File: src/rtl/he_mul_sequencer.sv
// Control FSM sequencing one homomorphic multiply: clear, load A/B rows, drain, write results.
// Optional completed-operation counter enabled by defining HE_SEQ_OP_COUNT_EN.
module he_mul_sequencer #(
  parameter int CIPHERTEXT_WIDTH = 6,
  parameter int DIMENSION        = 1,
  parameter int ROW_WIDTH        = 2
) (
  input  logic                        clk,
  input  logic                        rst,
  input  logic                        start,
  input  logic                        abort,
  output logic                        opnd_rd_en,
  output logic                        opnd_rd_sel,
  output logic [ROW_WIDTH-1:0]        opnd_rd_row,
  input  logic [CIPHERTEXT_WIDTH-1:0] opnd_rd_data,
  output logic                        mul_clear,
  output logic                        mul_en,
  output logic [ROW_WIDTH-1:0]        mul_row,
  output logic                        mul_ciphertext_select,
  output logic [CIPHERTEXT_WIDTH-1:0] mul_ciphertext_entry,
  input  logic [CIPHERTEXT_WIDTH-1:0] mul_result_partial,
  output logic                        res_wr_en,
  output logic [ROW_WIDTH-1:0]        res_wr_row,
  output logic [CIPHERTEXT_WIDTH-1:0] res_wr_data,
  output logic                        busy,
  output logic                        done,
  output logic [15:0]                 op_count
);

  localparam logic [ROW_WIDTH-1:0] D_ROW = ROW_WIDTH'(DIMENSION);

  typedef enum logic [2:0] {IDLE, CLEAR, LOAD_A, LOAD_B, DRAIN, FLUSH, DONE} state_t;

  state_t               state;
  logic [ROW_WIDTH-1:0] cnt;
  logic                 fwd;
  logic                 drain_issue;
  logic [ROW_WIDTH-1:0] drain_row;
  logic                 wr_next;

  // Data inputs are only valid one cycle after the strobe that requested them
  assign mul_ciphertext_entry = fwd ? opnd_rd_data : {CIPHERTEXT_WIDTH{1'b0}};
  assign res_wr_data          = res_wr_en ? mul_result_partial : {CIPHERTEXT_WIDTH{1'b0}};

  // Drain issue and result-write qualification decoded from current state and pipeline
  always_comb begin
    drain_issue = 1'b0;
    drain_row   = {ROW_WIDTH{1'b0}};
    wr_next     = 1'b0;
    if (state == DRAIN && cnt != D_ROW) begin
      drain_issue = 1'b1;
      drain_row   = D_ROW + cnt + ROW_WIDTH'(1);
    end else begin
      drain_issue = 1'b0;
    end
    // B rows and upper tensor rows each produce a result row; A rows do not
    if (mul_en && (mul_ciphertext_select || mul_row > D_ROW)) begin
      wr_next = 1'b1;
    end else begin
      wr_next = 1'b0;
    end
  end

  // Sequencing FSM with registered strobes and one-cycle multiplier/result pipeline
  always_ff @(posedge clk or posedge rst) begin
    if (rst) begin
      state                 <= IDLE;
      cnt                   <= {ROW_WIDTH{1'b0}};
      fwd                   <= 1'b0;
      opnd_rd_en            <= 1'b0;
      opnd_rd_sel           <= 1'b0;
      opnd_rd_row           <= {ROW_WIDTH{1'b0}};
      mul_clear             <= 1'b0;
      mul_en                <= 1'b0;
      mul_row               <= {ROW_WIDTH{1'b0}};
      mul_ciphertext_select <= 1'b0;
      res_wr_en             <= 1'b0;
      res_wr_row            <= {ROW_WIDTH{1'b0}};
      busy                  <= 1'b0;
      done                  <= 1'b0;
    end else begin
      mul_clear             <= 1'b0;
      done                  <= 1'b0;
      opnd_rd_en            <= 1'b0;
      opnd_rd_sel           <= 1'b0;
      opnd_rd_row           <= {ROW_WIDTH{1'b0}};
      fwd                   <= opnd_rd_en;
      mul_en                <= opnd_rd_en | drain_issue;
      mul_row               <= drain_issue ? drain_row : (opnd_rd_en ? opnd_rd_row : {ROW_WIDTH{1'b0}});
      mul_ciphertext_select <= opnd_rd_en & opnd_rd_sel;
      res_wr_en             <= wr_next;
      res_wr_row            <= wr_next ? mul_row : {ROW_WIDTH{1'b0}};
      if (abort && state != IDLE) begin
        state                 <= IDLE;
        cnt                   <= {ROW_WIDTH{1'b0}};
        busy                  <= 1'b0;
        mul_clear             <= 1'b1;
        fwd                   <= 1'b0;
        mul_en                <= 1'b0;
        mul_row               <= {ROW_WIDTH{1'b0}};
        mul_ciphertext_select <= 1'b0;
        res_wr_en             <= 1'b0;
        res_wr_row            <= {ROW_WIDTH{1'b0}};
      end else begin
        case (state)
          IDLE: begin
            if (start && !abort) begin
              state     <= CLEAR;
              busy      <= 1'b1;
              mul_clear <= 1'b1;
            end else begin
              busy <= 1'b0;
            end
          end
          CLEAR: begin
            state       <= LOAD_A;
            cnt         <= {ROW_WIDTH{1'b0}};
            opnd_rd_en  <= 1'b1;
          end
          LOAD_A: begin
            opnd_rd_en <= 1'b1;
            if (cnt == D_ROW) begin
              state       <= LOAD_B;
              cnt         <= {ROW_WIDTH{1'b0}};
              opnd_rd_sel <= 1'b1;
            end else begin
              cnt         <= cnt + ROW_WIDTH'(1);
              opnd_rd_row <= cnt + ROW_WIDTH'(1);
            end
          end
          LOAD_B: begin
            if (cnt == D_ROW) begin
              state <= DRAIN;
              cnt   <= {ROW_WIDTH{1'b0}};
            end else begin
              cnt         <= cnt + ROW_WIDTH'(1);
              opnd_rd_en  <= 1'b1;
              opnd_rd_sel <= 1'b1;
              opnd_rd_row <= cnt + ROW_WIDTH'(1);
            end
          end
          // First DRAIN cycle carries the last B row through the pipeline
          DRAIN: begin
            if (cnt == D_ROW) begin
              state <= FLUSH;
              cnt   <= {ROW_WIDTH{1'b0}};
            end else begin
              cnt <= cnt + ROW_WIDTH'(1);
            end
          end
          FLUSH: begin
            state <= DONE;
            done  <= 1'b1;
          end
          DONE: begin
            state <= IDLE;
            busy  <= 1'b0;
          end
          default: begin
            state <= IDLE;
            busy  <= 1'b0;
            cnt   <= {ROW_WIDTH{1'b0}};
          end
        endcase
      end
    end
  end

`ifdef HE_SEQ_OP_COUNT_EN
  logic [15:0] op_count_r;

  // Saturating count of operations that reached done
  always_ff @(posedge clk or posedge rst) begin
    if (rst) begin
      op_count_r <= 16'h0000;
    end else if (state == FLUSH && !abort && op_count_r != 16'hFFFF) begin
      op_count_r <= op_count_r + 16'h0001;
    end else begin
      op_count_r <= op_count_r;
    end
  end

  assign op_count = op_count_r;
`else
  assign op_count = 16'h0000;
`endif

endmodule

File: config.mk
export PLATFORM = asap7
export DESIGN_NAME = he_mul_sequencer
export DESIGN_NICKNAME = d
export VERILOG_FILES = /design/src/rtl/he_mul_sequencer.sv
export SDC_FILE = /design/constraint.sdc
export NUM_CORES = 1
export LEC_CHECK = 0
export BUFFER_PORTS_ARGS = -buffer_cell BUFx2_ASAP7_75t_R
export CAP_MARGIN = 20
export CORE_MARGIN = 1
export CORE_UTILIZATION = 44
export CORNER = BC
export CTS_CLUSTER_SIZE = 30
export DETAILED_ROUTE_END_ITERATION = 10
export PLACE_DENSITY_LB_ADDON = 0.2
export SYNTH_ARGS = -nofsm -noshare
export SYNTH_HDL_FRONTEND = slang
export SYNTH_SLANG_ARGS = --single-unit
File: constraint.sdc
# times in ps, capacitances in fF
create_clock -name clk -period 170 [get_ports clk]
set_clock_uncertainty 20 [all_clocks]
set_input_delay 25.5 -clock clk [delete_from_list [all_inputs] [get_ports clk]]
set_output_delay 25.5 -clock clk [all_outputs]
set_load 0.5 [all_outputs]
==> out/summary.log, run 1 <==
INFO  outcome        run_status=finished clean
INFO  clock_tree     clock_path_buffers=2
INFO  routing        first_iter_violations=9
INFO  grt            grt_first_pass_wirelength=571um
INFO  setup_path     critical-path-slowest-cell=DFFASRHQNx1_ASAP7_75t_R
INFO  logic_synthesis synth_area=17.9squm
INFO  sta            worst_slack=2.22ps
INFO  routing        m3_wirelength=164um
INFO  place          number_of_buffers_added_on_ports=41
INFO  routing        wl_per_cell=1.38um
INFO  clock_tree     cts.htree.levels=1
INFO  sta            max_freq=5960MHz
INFO  power_and_ir_drop leakagePower=12.6nW
INFO  grt            largest_net_degree_at_the_start_of_global_routing=21
INFO  logic_synthesis post_synth_main_area_contributors=DFFASRHQNx1_ASAP7_75t_R 42%, AND2x2_ASAP7_75t_R 8.3%, BUFx2_ASAP7_75t_R 6.9%
INFO  floorplan      core_area=39.2squm
INFO  grt            overall_global_routing_resource_usage=6.41%
INFO  logic_synthesis synth_seq_cells=20
INFO  power_and_ir_drop switchingPower=0.129mW
INFO  final_layout   n_antenna_cell=0
INFO  sta            report.final.setup_viol=0
INFO  routing        postRouteWirelength=355um
INFO  setup_path     timing.critical_path.to_type=flip-flop
INFO  routing        firstDrtPassIters=2
INFO  setup_path     critical_path.cell_chain=BUFx6f -> NAND2x1 -> OA21x2 -> OR2x6 -> AOI211x1
INFO  setup_path     crit_buf_inv=1
INFO  grt            grt_remaining_overflow=0
INFO  floorplan      initial_utilization=45.5%
INFO  routing        detail_route.wirelength.m2=129um
INFO  power_and_ir_drop pwr-share-comb=37.4%
INFO  grt            via_count_of_the_first_global_routing_pass=1270
INFO  routing        post-route-drc-count=0
INFO  final_layout   filler_cell_count=208
INFO  floorplan      die-height=8.37um
INFO  clock_tree     clkLatencyLatePin=34ps
INFO  logic_synthesis synth.yosys.seq_area_share=42.4%
INFO  clock_tree     clock_sinks=20
INFO  floorplan      die_area=70.1squm
INFO  power_and_ir_drop totalPowerFinal=0.374mW
INFO  routing        route.vias.total=1346
INFO  floorplan      io_pins=58
INFO  routing        dr_wl_m4=43um
INFO  clock_tree     cts_buffers=3
INFO  logic_synthesis average_footprint_of_a_synthesized_cell=0.129squm
INFO  logic_synthesis synth-async-reset-ratio=100%
INFO  min_path       hp-class=in -> reg
INFO  logic_synthesis synth_largest_area_cell=DFFASRHQNx1_ASAP7_75t_R
INFO  setup_path     critPathRequiredTime=171ps
INFO  clock_tree     cts_tree=built
INFO  place          preCtsSetupSlack=0.797ps
INFO  job            cap_viol_max_count=0
INFO  final_layout   layout-drive-gt1-share=46.0%
INFO  routing        route.antenna.remaining_nets=0
INFO  power_and_ir_drop p_per_area=15800nW/um^2
INFO  sta            layout_worst_path_cycle_share=98.7%
INFO  place          place.gp.congestion=0.554
INFO  final_layout   final_area=23.7squm
INFO  final_layout   nNetsFinal=228
INFO  setup_path     longest_individual_stage_delay_on_the_worst_path=45ps
INFO  setup_path     critical_path.max_fanout=13
INFO  sta            grt_setup_unrepaired=yes
INFO  place          dp_hpwl=294um
INFO  clock_tree     ctsRootBufferMaster=BUFx2_ASAP7_75t_R
INFO  power_and_ir_drop worst_ir_drop_vdd=0.00475V
INFO  setup_path     crit_type=reg -> reg
INFO  sta            hold_violations=0
INFO  sta            worst_slew_margin_rel=61.9%
INFO  floorplan      std_cell_rows=23
INFO  logic_synthesis synth.distinct_cells=33
INFO  power_and_ir_drop pwr-share-clk=27.6%
INFO  setup_path     cp.arrival=169ps
INFO  logic_synthesis synthDominantCellAreaShare=42.4%
INFO  setup_path     start_kind=flip-flop
INFO  power_and_ir_drop power_switching_share=34.5%
INFO  logic_synthesis netlist_instances=138
INFO  routing        drt-vias-per-instance=5.24
INFO  sta            final_max_slew_viol_count=0
INFO  clock_tree     clk_pin_slew_worst_paths=24ps
INFO  floorplan      dieWidth=8.37um
INFO  sta            worst-slew-pin-transition=122ps
INFO  sta            finalWorstPathRequiredPeriod=168ps
INFO  logic_synthesis ys_dominant_reg_cell=DFFASRHQNx1_ASAP7_75t_R
INFO  logic_synthesis yosys_synthesis_warning_count=1
INFO  setup_path     path_delay_family=flip-flops
INFO  power_and_ir_drop sequentialPowerShare=35.0%
INFO  place          place_area=22.4squm
INFO  power_and_ir_drop p_int=0.245mW
INFO  final_layout   area_delta_synth_final=32.8%
## placed cells by master (no fill, tap or decap), drive strengths merged, types with 3 or more instances in the layout
cell type and instances:
AND2 19, AND3 7, AO21 5, AO32 3
AOI21 3, BUF 61, DFFASRHQN 20, INV 25
NAND2 4, NOR2 4, OA21 5, OR2 3
OR3 3, TIEHI 20, TIELO 16
## worst register-to-register path, delay by kind of cell, from the launching register on
| family | cells | stage delay, ps |
|---|---|---|
| DFF | 1 | 45 |
| and+or+nand+nor | 2 | 37 |
| AOI/OAI and AO/OA | 2 | 34 |
| buffers and inverters | 1 | 19 |
## per-stage QoR
stage / utilization, % / setup TNS [ps] / cells / hold WS (ps)
after floorplan: - / 0 / 172 / 14.4
after global placement: 57.2 / 0 / 244 / 19.0
after detailed placement: 57.2 / 0 / 244 / 19.8
after CTS: 59.2 / 0 / 253 / 2.14
after global routing: 60.5 / -1.19 / 257 / 2.59
final: 60.5 / 0 / 257 / 2.89
## power groups by stage
| stage | registers (mW) | logic [mW] | clock network, mW |
|---|---|---|---|
| final | 0.131 | 0.140 | 0.103 |
| after global routing | 0.132 | 0.147 | 0.111 |
| after CTS | 0.131 | 0.133 | 0.106 |
| after detailed placement | 0.135 | 0.129 | 0 |
| after global placement | 0.135 | 0.128 | 0 |
| after floorplan | 0.133 | 0.115 | 0 |
## synth_stat cells, types with 2 or more instances
cell and instances:
DFFASRHQNx1_ASAP7_75t_R 20, AND2x2_ASAP7_75t_R 17, BUFx6f_ASAP7_75t_R 4, AND3x1_ASAP7_75t_R 6
AOI21x1_ASAP7_75t_R 3, AOI211x1_ASAP7_75t_R 2, NAND2x1_ASAP7_75t_R 4, AND4x1_ASAP7_75t_R 2
INVx1_ASAP7_75t_R 23, AO32x1_ASAP7_75t_R 3, AO21x1_ASAP7_75t_R 5, NOR2x1_ASAP7_75t_R 4
OR2x2_ASAP7_75t_R 2, BUFx2_ASAP7_75t_R 17, AND2x4_ASAP7_75t_R 2, OA21x2_ASAP7_75t_R 5
OR3x1_ASAP7_75t_R 3
## per-layer routing
| metal | GRT usage (%) | vias up | part of all wire, % |
|---|---|---|---|
| M4 | 2.66 | 20 | 12 |
| M6 | 0 | 0 | 0 |
| M7 | 0 | - | 0 |
| M5 | 3.05 | 0 | 5.1 |
| M3 | 12.8 | 98 | 46 |
| M2 | 13.1 | 702 | 36 |
| M1 | - | 526 | - |
## cell type report
class                      instances  area, sq um  area share, %
multi-input combinational         69         7.10           29.9
tie                               36         1.57           6.64
clock buffer                       4        0.394           1.66
inverter                          25         1.21           5.10
tap                               46         1.34           5.65
timing repair buffer              57         4.52           19.1
sequential                        20         7.58           32.0
## flip-flops by register name, indices dropped and copies added, names as in the netlist, 2 cells and up
signal	count
opnd_rd_row	2
mul_row	2
res_wr_row	2
cnt	2
state	3
## what timing repair did
item / in CTS / in global routing
setup endpoints to repair: 8 / 21
hold buffers: 4 / 0
hold endpoints to repair: 26 / 0
gates resized for setup: 1 / 10
pin swaps: 0 / 1
setup buffers: 1 / 4
## final timing paths
kind	start	endpoint	slack [ps]	cells past startpoint
min in group asynchronous	rst	mul_en	10	3
max in group asynchronous	rst	opnd_rd_row[1]	100	3
setup / recovery	state[1]	res_wr_row[0]	2	5
hold / removal	abort	done	3	4
hold reg to reg	opnd_rd_sel	mul_ciphertext_select	20	1
setup reg to reg	state[1]	res_wr_row[0]	2	5
## kinds of logic after synthesis
| group | count (synthesis) | share of synthesized area [%] |
|---|---|---|
| buf+inv | 47 | 17.3 |
| flops | 20 | 42.4 |
| compound gates | 22 | 14.0 |
| simple gates | 45 | 23.8 |
| xor+xnor | 2 | 1.88 |
| other cells | 2 | 0.490 |
Power figures use the tool's default switching activity.
==> inputs of run 2 (changes only) <==
--- a/config.mk
+++ b/config.mk
@@ -13,6 +13,7 @@
 export CTS_CLUSTER_SIZE = 30
 export DETAILED_ROUTE_END_ITERATION = 10
 export PLACE_DENSITY_LB_ADDON = 0.2
+export SETUP_SLACK_MARGIN = 40.0
 export SYNTH_ARGS = -nofsm -noshare
 export SYNTH_HDL_FRONTEND = slang
 export SYNTH_SLANG_ARGS = --single-unit
==> out/summary.log, run 2 (synthesis results as in run 1) <==
INFO  sta            hold_violations=0 [unchanged]
INFO  place          placed_instances=242 [was 244]
INFO  setup_path     regToRegEndpoint=mul_row[1] [was res_wr_row[0]]
INFO  clock_tree     clk_pin_slew_worst_paths=24ps [about the same]
INFO  floorplan      core_area=39.2squm [unchanged]
INFO  sta            final.hold.worst_slack=3.84ps [was 2.89 ps]
INFO  floorplan      io_pins=58 [unchanged]
INFO  clock_tree     clock_path_buffers=2 [unchanged]
INFO  setup_path     rrSetupSlack=3ps [was 2 ps]
INFO  grt            largest_net_degree_at_the_start_of_global_routing=21 [unchanged]
INFO  final_layout   multi_input_area=7.52squm [was 7.10 sq um]
INFO  power_and_ir_drop leakagePower=16.3nW [was 12.6 nW]
INFO  job            cap_viol_max_count=0 [unchanged]
INFO  setup_path     crit_type=reg -> out [was reg -> reg]
INFO  sta            worst-slew-pin-transition=120ps [was 122 ps]
INFO  final_layout   largest_register_ff_count=3 [unchanged]
INFO  setup_path     critPathRequiredTime=125ps [was 171 ps]
INFO  final_layout   layout-drive-gt1-share=53.7% [was 46.0%]
INFO  place          dp_hpwl=295um [was 294 um]
INFO  floorplan      std_cell_rows=23 [unchanged]
INFO  final_layout   final_cell_mix=39 x BUFx3_ASAP7_75t_R, 34 x BUFx2_ASAP7_75t_R, 20 x DFFASRHQNx1_ASAP7_75t_R, 20 x TIEHIx1_ASAP7_75t_R, 19 x INVx1_ASAP7_75t_R [was 39 x BUFx2_ASAP7_75t_R, 21 x INVx1_ASAP7_75t_R, 20 x DFFASRHQNx1_ASAP7_75t_R, 20 x TIEHIx1_ASAP7_75t_R, 20 x BUFx3_ASAP7_75t_R]
INFO  clock_tree     cts.htree.levels=1 [unchanged]
INFO  sta            final_max_slew_viol_count=0 [unchanged]
INFO  final_layout   n_antenna_cell=0 [unchanged]
INFO  routing        m3_wirelength=192um [was 164 um]
INFO  clock_tree     ctsRootBufferMaster=BUFx2_ASAP7_75t_R [unchanged]
INFO  final_layout   nNetsFinal=248 [was 228]
INFO  sta            worst_slew_margin_rel=62.4% [was 61.9%]
INFO  routing        detail_route.wirelength.m2=115um [was 129 um]
INFO  sta            worst_slack=2.66ps [was 2.22 ps]
INFO  place          place.gp.congestion=0.595 [was 0.554]
INFO  sta            grt_setup_unrepaired=yes [unchanged]
INFO  grt            grt_remaining_overflow=0 [unchanged]
INFO  setup_path     path_delay_family=flip-flops [unchanged]
INFO  power_and_ir_drop p_per_area=15300nW/um^2 [was 15800 nW/um^2]
INFO  routing        dr_wl_m4=51um [was 43 um]
INFO  routing        route.vias.total=1384 [was 1346]
INFO  floorplan      dieWidth=8.37um [unchanged]
INFO  setup_path     start_kind=flip-flop [unchanged]
INFO  clock_tree     clkLatencyLatePin=34ps [about the same]
INFO  sta            layout_worst_path_cycle_share=98.4% [was 98.7%]
INFO  setup_path     crit_buf_inv=2 [was 1]
INFO  place          number_of_buffers_added_on_ports=41 [unchanged]
INFO  floorplan      die-height=8.37um [unchanged]
INFO  sta            finalSetupTns=0ps [unchanged]
INFO  setup_path     cp.arrival=122ps [was 169 ps]
INFO  setup_path     timing.reg2reg.worst_path_depth=5 [unchanged]
INFO  routing        drt-vias-per-instance=5.00 [was 5.24]
INFO  final_layout   filler_cell_count=211 [was 208]
INFO  setup_path     longest_individual_stage_delay_on_the_worst_path=46ps [was 45 ps]
INFO  floorplan      initial_utilization=45.5% [unchanged]
INFO  setup_path     r2r_start=state[1] [unchanged]
INFO  min_path       min-delay-start=abort [unchanged]
INFO  grt            grt_first_pass_wirelength=600um [was 571 um]
INFO  sta            report.final.setup_viol=0 [unchanged]
INFO  final_layout   layout_commonest_cell=BUFx3_ASAP7_75t_R [was BUFx2_ASAP7_75t_R]
INFO  place          preCtsSetupSlack=0.847ps [was 0.797 ps]
INFO  final_layout   filler_free_cell_count_of_the_finished_design=277 [was 257]
INFO  min_path       holdPathEnd=done [unchanged]
INFO  power_and_ir_drop worst_ir_drop_vdd=0.00528V [was 0.00475 V]
INFO  routing        route.antenna.remaining_nets=0 [unchanged]
INFO  floorplan      die_area=70.1squm [unchanged]
INFO  min_path       hp-class=in -> reg [unchanged]
INFO  sta            finalWorstPathRequiredPeriod=167ps [was 168 ps]
INFO  setup_path     timing.critical_path.to_type=primary output [was flip-flop]
INFO  routing        postRouteWirelength=378um [was 355 um]
INFO  power_and_ir_drop totalPowerFinal=0.402mW [was 0.374 mW]
INFO  final_layout   seqCellArea=7.58squm [unchanged]
INFO  final_layout   largest_register=state [unchanged]
INFO  grt            overall_global_routing_resource_usage=6.77% [was 6.41%]
INFO  clock_tree     cts_buffers=3 [unchanged]
INFO  final_layout   area_delta_synth_final=47.4% [was 32.8%]
INFO  clock_tree     clock_sinks=20 [unchanged]
INFO  routing        firstDrtPassIters=2 [unchanged]
INFO  setup_path     critical_path.max_fanout=7 [was 13]
INFO  sta            max_freq=5980MHz [was 5960 MHz]
INFO  setup_path     critical-path-slowest-cell=DFFASRHQNx1_ASAP7_75t_R [unchanged]
INFO  min_path       holdPathStages=4 [unchanged]
INFO  routing        first_iter_violations=22 [was 9]
INFO  setup_path     critical_path.cell_chain=INVx2 -> AND2x2 -> BUFx2 [was BUFx6f -> NAND2x1 -> OA21x2 -> OR2x6 -> AOI211x1]
INFO  outcome        run_status=finished clean [unchanged]
INFO  routing        wl_per_cell=1.36um [was 1.38 um]
INFO  routing        post-route-drc-count=0 [unchanged]
INFO  grt            via_count_of_the_first_global_routing_pass=1372 [was 1270]
INFO  clock_tree     cts_tree=built [unchanged]
run 2: worst register-to-register path: cells and delay by family, from the launching register on:
kind	cells	stage delay (ps)
flops	1	48
simple gates	2	35
buf+inv	2	35
compound gates	1	18
run 2: per-layer routing:
| metal | GRT usage [%] | share of wire [%] | vias to the layer above |
|---|---|---|---|
| M1 | - | - | 566 |
| M2 | 12.5 | 30 | 694 |
| M3 | 15.2 | 51 | 98 |
| M4 | 2.90 | 13 | 26 |
| M5 | 2.22 | 4.8 | 0 |
| M6 | 0 | 0 | 0 |
| M7 | 0 | 0 | - |
run 2: per-stage QoR:
step | utilization [%] | instance area [sq um]
after floorplan | - | 19.6
after global placement | 57.7 | 22.6
after detailed placement | 57.7 | 22.6
after CTS | 65.3 | 25.6
after global routing | 67.1 | 26.3
final | 67.1 | 26.3
run 2: repair_timing:
action | in CTS | in global routing
setup endpoints to repair | 46 | 46
gates resized for setup | 23 | 4
pin swaps | 10 | 7
cloned | 1 | 0
hold buffers | 4 | 0
endpoints found under the hold margin | 26 | 0
setup buffers | 19 | 7
run 2: power by group:
part	total [mW]	switching [mW]	internal, mW	leakage, nW
Sequential	0.130	0.00823	0.122	2.05
Clock	0.103	0.0527	0.0504	0.283
Combinational	0.168	0.0773	0.0911	13.9
Total	0.402	0.138	0.263	16.3
run 2: area by class of cell:
type / instances / area share, %
multi-input cells: 69 / 28.6
repair buffers: 77 / 25.3
inverters: 25 / 4.76
clock buffers: 4 / 1.50
flip-flops and latches: 20 / 28.8
tie cells: 36 / 5.98
well taps: 46 / 5.09
run 2: worst max-delay path by stage:
stage	end	slack [ps]	from	cells after the start
floorplan	mul_row[1]	8	state[1]	4
global placement	busy	4	state[2]	5
detailed placement	busy	0.8	state[2]	5
CTS	res_wr_data[2]	4	res_wr_en	3
global route	res_wr_data[2]	-1	res_wr_en	3
finish	res_wr_data[2]	3	res_wr_en	3
==> inputs of run 3 (changes only) <==
--- a/config.mk
+++ b/config.mk
@@ -14,6 +14,7 @@
 export DETAILED_ROUTE_END_ITERATION = 10
 export PLACE_DENSITY_LB_ADDON = 0.2
 export SETUP_SLACK_MARGIN = 40.0
+export SKIP_LAST_GASP = 1
 export SYNTH_ARGS = -nofsm -noshare
 export SYNTH_HDL_FRONTEND = slang
 export SYNTH_SLANG_ARGS = --single-unit
==> constraint.sdc (replaced) <==
# times in ps, capacitances in fF
create_clock -name clk -period 170 [get_ports clk]
set_clock_uncertainty 20 [all_clocks]
set_input_delay 25.5 -clock clk [delete_from_list [all_inputs] [get_ports clk]]
set_output_delay 25.5 -clock clk [all_outputs]
set_load 1 [all_outputs]
==> out/summary.log, run 3 (synthesis results as in run 1) <==
INFO  outcome        run_status=finished clean [unchanged]
INFO  routing        drt-vias-per-instance=5.15 [was 5.00]
INFO  sta            max_freq=5940MHz [was 5980 MHz]
INFO  floorplan      core_area=39.2squm [unchanged]
INFO  clock_tree     ctsRootBufferMaster=BUFx2_ASAP7_75t_R [unchanged]
INFO  clock_tree     cts_tree=built [unchanged]
INFO  final_layout   layout_commonest_cell=BUFx3_ASAP7_75t_R [unchanged]
INFO  final_layout   final_cell_mix=38 x BUFx3_ASAP7_75t_R, 35 x BUFx2_ASAP7_75t_R, 20 x DFFASRHQNx1_ASAP7_75t_R, 20 x TIEHIx1_ASAP7_75t_R, 18 x INVx1_ASAP7_75t_R [was 39 x BUFx3_ASAP7_75t_R, 34 x BUFx2_ASAP7_75t_R, 20 x DFFASRHQNx1_ASAP7_75t_R, 20 x TIEHIx1_ASAP7_75t_R, 19 x INVx1_ASAP7_75t_R]
INFO  clock_tree     clock_sinks=20 [unchanged]
INFO  floorplan      std_cell_rows=23 [unchanged]
INFO  floorplan      die-height=8.37um [unchanged]
INFO  place          number_of_buffers_added_on_ports=41 [unchanged]
INFO  grt            largest_net_degree_at_the_start_of_global_routing=21 [unchanged]
INFO  place          place.gp.congestion=0.595 [unchanged]
INFO  power_and_ir_drop leakagePower=16.9nW [was 16.3 nW]
INFO  final_layout   layout.core_utilization=68.2% [was 67.1%]
INFO  setup_path     critical_path.max_fanout=7 [unchanged]
INFO  sta            hold_violations=0 [unchanged]
INFO  final_layout   nNetsFinal=251 [was 248]
INFO  power_and_ir_drop p_per_area=15400nW/um^2 [was 15300 nW/um^2]
INFO  final_layout   n_antenna_cell=0 [unchanged]
INFO  power_and_ir_drop worst_ir_drop_vdd=0.00527V [was 0.00528 V]
INFO  grt            via_count_of_the_first_global_routing_pass=1353 [was 1372]
INFO  setup_path     start_kind=flip-flop [unchanged]
INFO  clock_tree     clkLatencyLatePin=34ps [about the same]
INFO  grt            grt_first_pass_wirelength=599um [was 600 um]
INFO  final_layout   layout-drive-gt1-share=54.7% [was 53.7%]
INFO  power_and_ir_drop totalPowerFinal=0.413mW [was 0.402 mW]
INFO  floorplan      die_area=70.1squm [unchanged]
INFO  routing        firstDrtPassIters=2 [unchanged]
INFO  routing        m3_wirelength=201um [was 192 um]
INFO  sta            grt_setup_unrepaired=yes [unchanged]
INFO  sta            finalWorstPathRequiredPeriod=168ps [was 167 ps]
INFO  grt            grt_remaining_overflow=0 [unchanged]
INFO  routing        post-route-drc-count=0 [unchanged]
INFO  setup_path     cp.arrival=123ps [was 122 ps]
INFO  final_layout   largest_register=state [unchanged]
INFO  sta            worst-slew-pin-transition=122ps [was 120 ps]
INFO  clock_tree     clk_pin_slew_worst_paths=24ps [about the same]
INFO  job            cap_viol_max_count=0 [unchanged]
INFO  sta            layout_worst_path_cycle_share=99.1% [was 98.4%]
INFO  setup_path     critPathRequiredTime=125ps [about the same]
INFO  sta            final.hold.worst_slack=3.68ps [was 3.84 ps]
INFO  clock_tree     cts.htree.levels=1 [unchanged]
INFO  floorplan      dieWidth=8.37um [unchanged]
INFO  routing        route.antenna.remaining_nets=0 [unchanged]
INFO  setup_path     timing.critical_path.to_type=primary output [unchanged]
INFO  routing        postRouteWirelength=396um [was 378 um]
INFO  clock_tree     cts_buffers=3 [unchanged]
INFO  min_path       hp-class=in -> reg [unchanged]
INFO  clock_tree     clock_path_buffers=2 [unchanged]
INFO  sta            report.final.setup_viol=0 [unchanged]
INFO  floorplan      io_pins=58 [unchanged]
INFO  setup_path     crit_type=reg -> out [unchanged]
INFO  routing        dr_wl_m4=54um [was 51 um]
INFO  sta            final_max_slew_viol_count=0 [unchanged]
INFO  sta            worst_slack=1.51ps [was 2.66 ps]
INFO  final_layout   area_delta_synth_final=49.9% [was 47.4%]
INFO  floorplan      initial_utilization=45.5% [unchanged]
INFO  routing        route.vias.total=1441 [was 1384]
INFO  place          preCtsSetupSlack=0.847ps [unchanged]
INFO  routing        detail_route.wirelength.m2=118um [was 115 um]
INFO  final_layout   final_area=26.8squm [was 26.3 sq um]
INFO  routing        wl_per_cell=1.41um [was 1.36 um]
INFO  place          place_area=22.6squm [unchanged]
INFO  sta            worst_slew_margin_rel=61.8% [was 62.4%]
INFO  routing        first_iter_violations=26 [was 22]
INFO  grt            overall_global_routing_resource_usage=6.78% [was 6.77%]
INFO  final_layout   largest_register_ff_count=3 [unchanged]
INFO  place          dp_hpwl=295um [unchanged]
run 3: cell count changes in the layout (fill, tap and decap cells not counted), sizes merged:
| cell | change |
|---|---|
| BUF | +3 |
run 3: what timing repair did:
action                                 4_1_cts  5_1_grt
setup buffers                               20        8
endpoints found under the hold margin       25        0
pin swaps                                   11       11
gates resized for setup                     24       10
hold buffers                                 4        0
cloned                                       1        1
setup endpoints to repair                   46       46
run 3: final timing paths:
path / start / end / slack (ps) / depth (start not counted)
setup / recovery: res_wr_en / res_wr_data[2] / 2 / 3
hold / removal: abort / done / 4 / 4
setup reg to reg: state[0] / res_wr_row[0] / 4 / 5
hold reg to reg: mul_ciphertext_select / res_wr_en / 29 / 2
max in group asynchronous: rst / cnt[0] / 100 / 3
min in group asynchronous: rst / res_wr_row[1] / 10 / 3
run 3: report_power, final:
group / switching, mW / leakage, nW / internal [mW]
combinational: 0.0825 / 14.6 / 0.0967
sequential: 0.00838 / 2.05 / 0.122
clock: 0.0534 / 0.283 / 0.0504
run 3: through the flow:
| stage | cells | setup TNS (ps) |
|---|---|---|
| final | 280 | 0 |
| after global routing | 280 | -12.1 |
| after CTS | 271 | 0 |
| after detailed placement | 242 | 0 |
| after global placement | 242 | 0 |
| after floorplan | 172 | 0 |
run 3: area by class of cell:
| cell class | count | area (sq um) |
|---|---|---|
| clock buffer | 4 | 0.394 |
| fill | 212 | 12.5 |
| inverter | 25 | 1.27 |
| multi-input combinational | 69 | 7.52 |
| sequential | 20 | 7.58 |
| tap | 46 | 1.34 |
| tie | 36 | 1.57 |
| timing repair buffer | 80 | 7.09 |
run 3: routing by layer:
| metal | up-vias | part of all wire (%) | global-route usage [%] |
|---|---|---|---|
| M7 | - | 0 | 0 |
| M6 | 0 | 0 | 0 |
| M5 | 0 | 5.6 | 2.29 |
| M4 | 29 | 14 | 2.90 |
| M3 | 109 | 51 | 15.0 |
| M2 | 731 | 30 | 12.8 |
| M1 | 572 | - | - |
run 3: critical path: stages (launching register included):
cell and delay (ps):
DFFASRHQNx1_ASAP7_75t_R 46, INVx2_ASAP7_75t_R 14, AND2x2_ASAP7_75t_R 16, BUFx2_ASAP7_75t_R 13
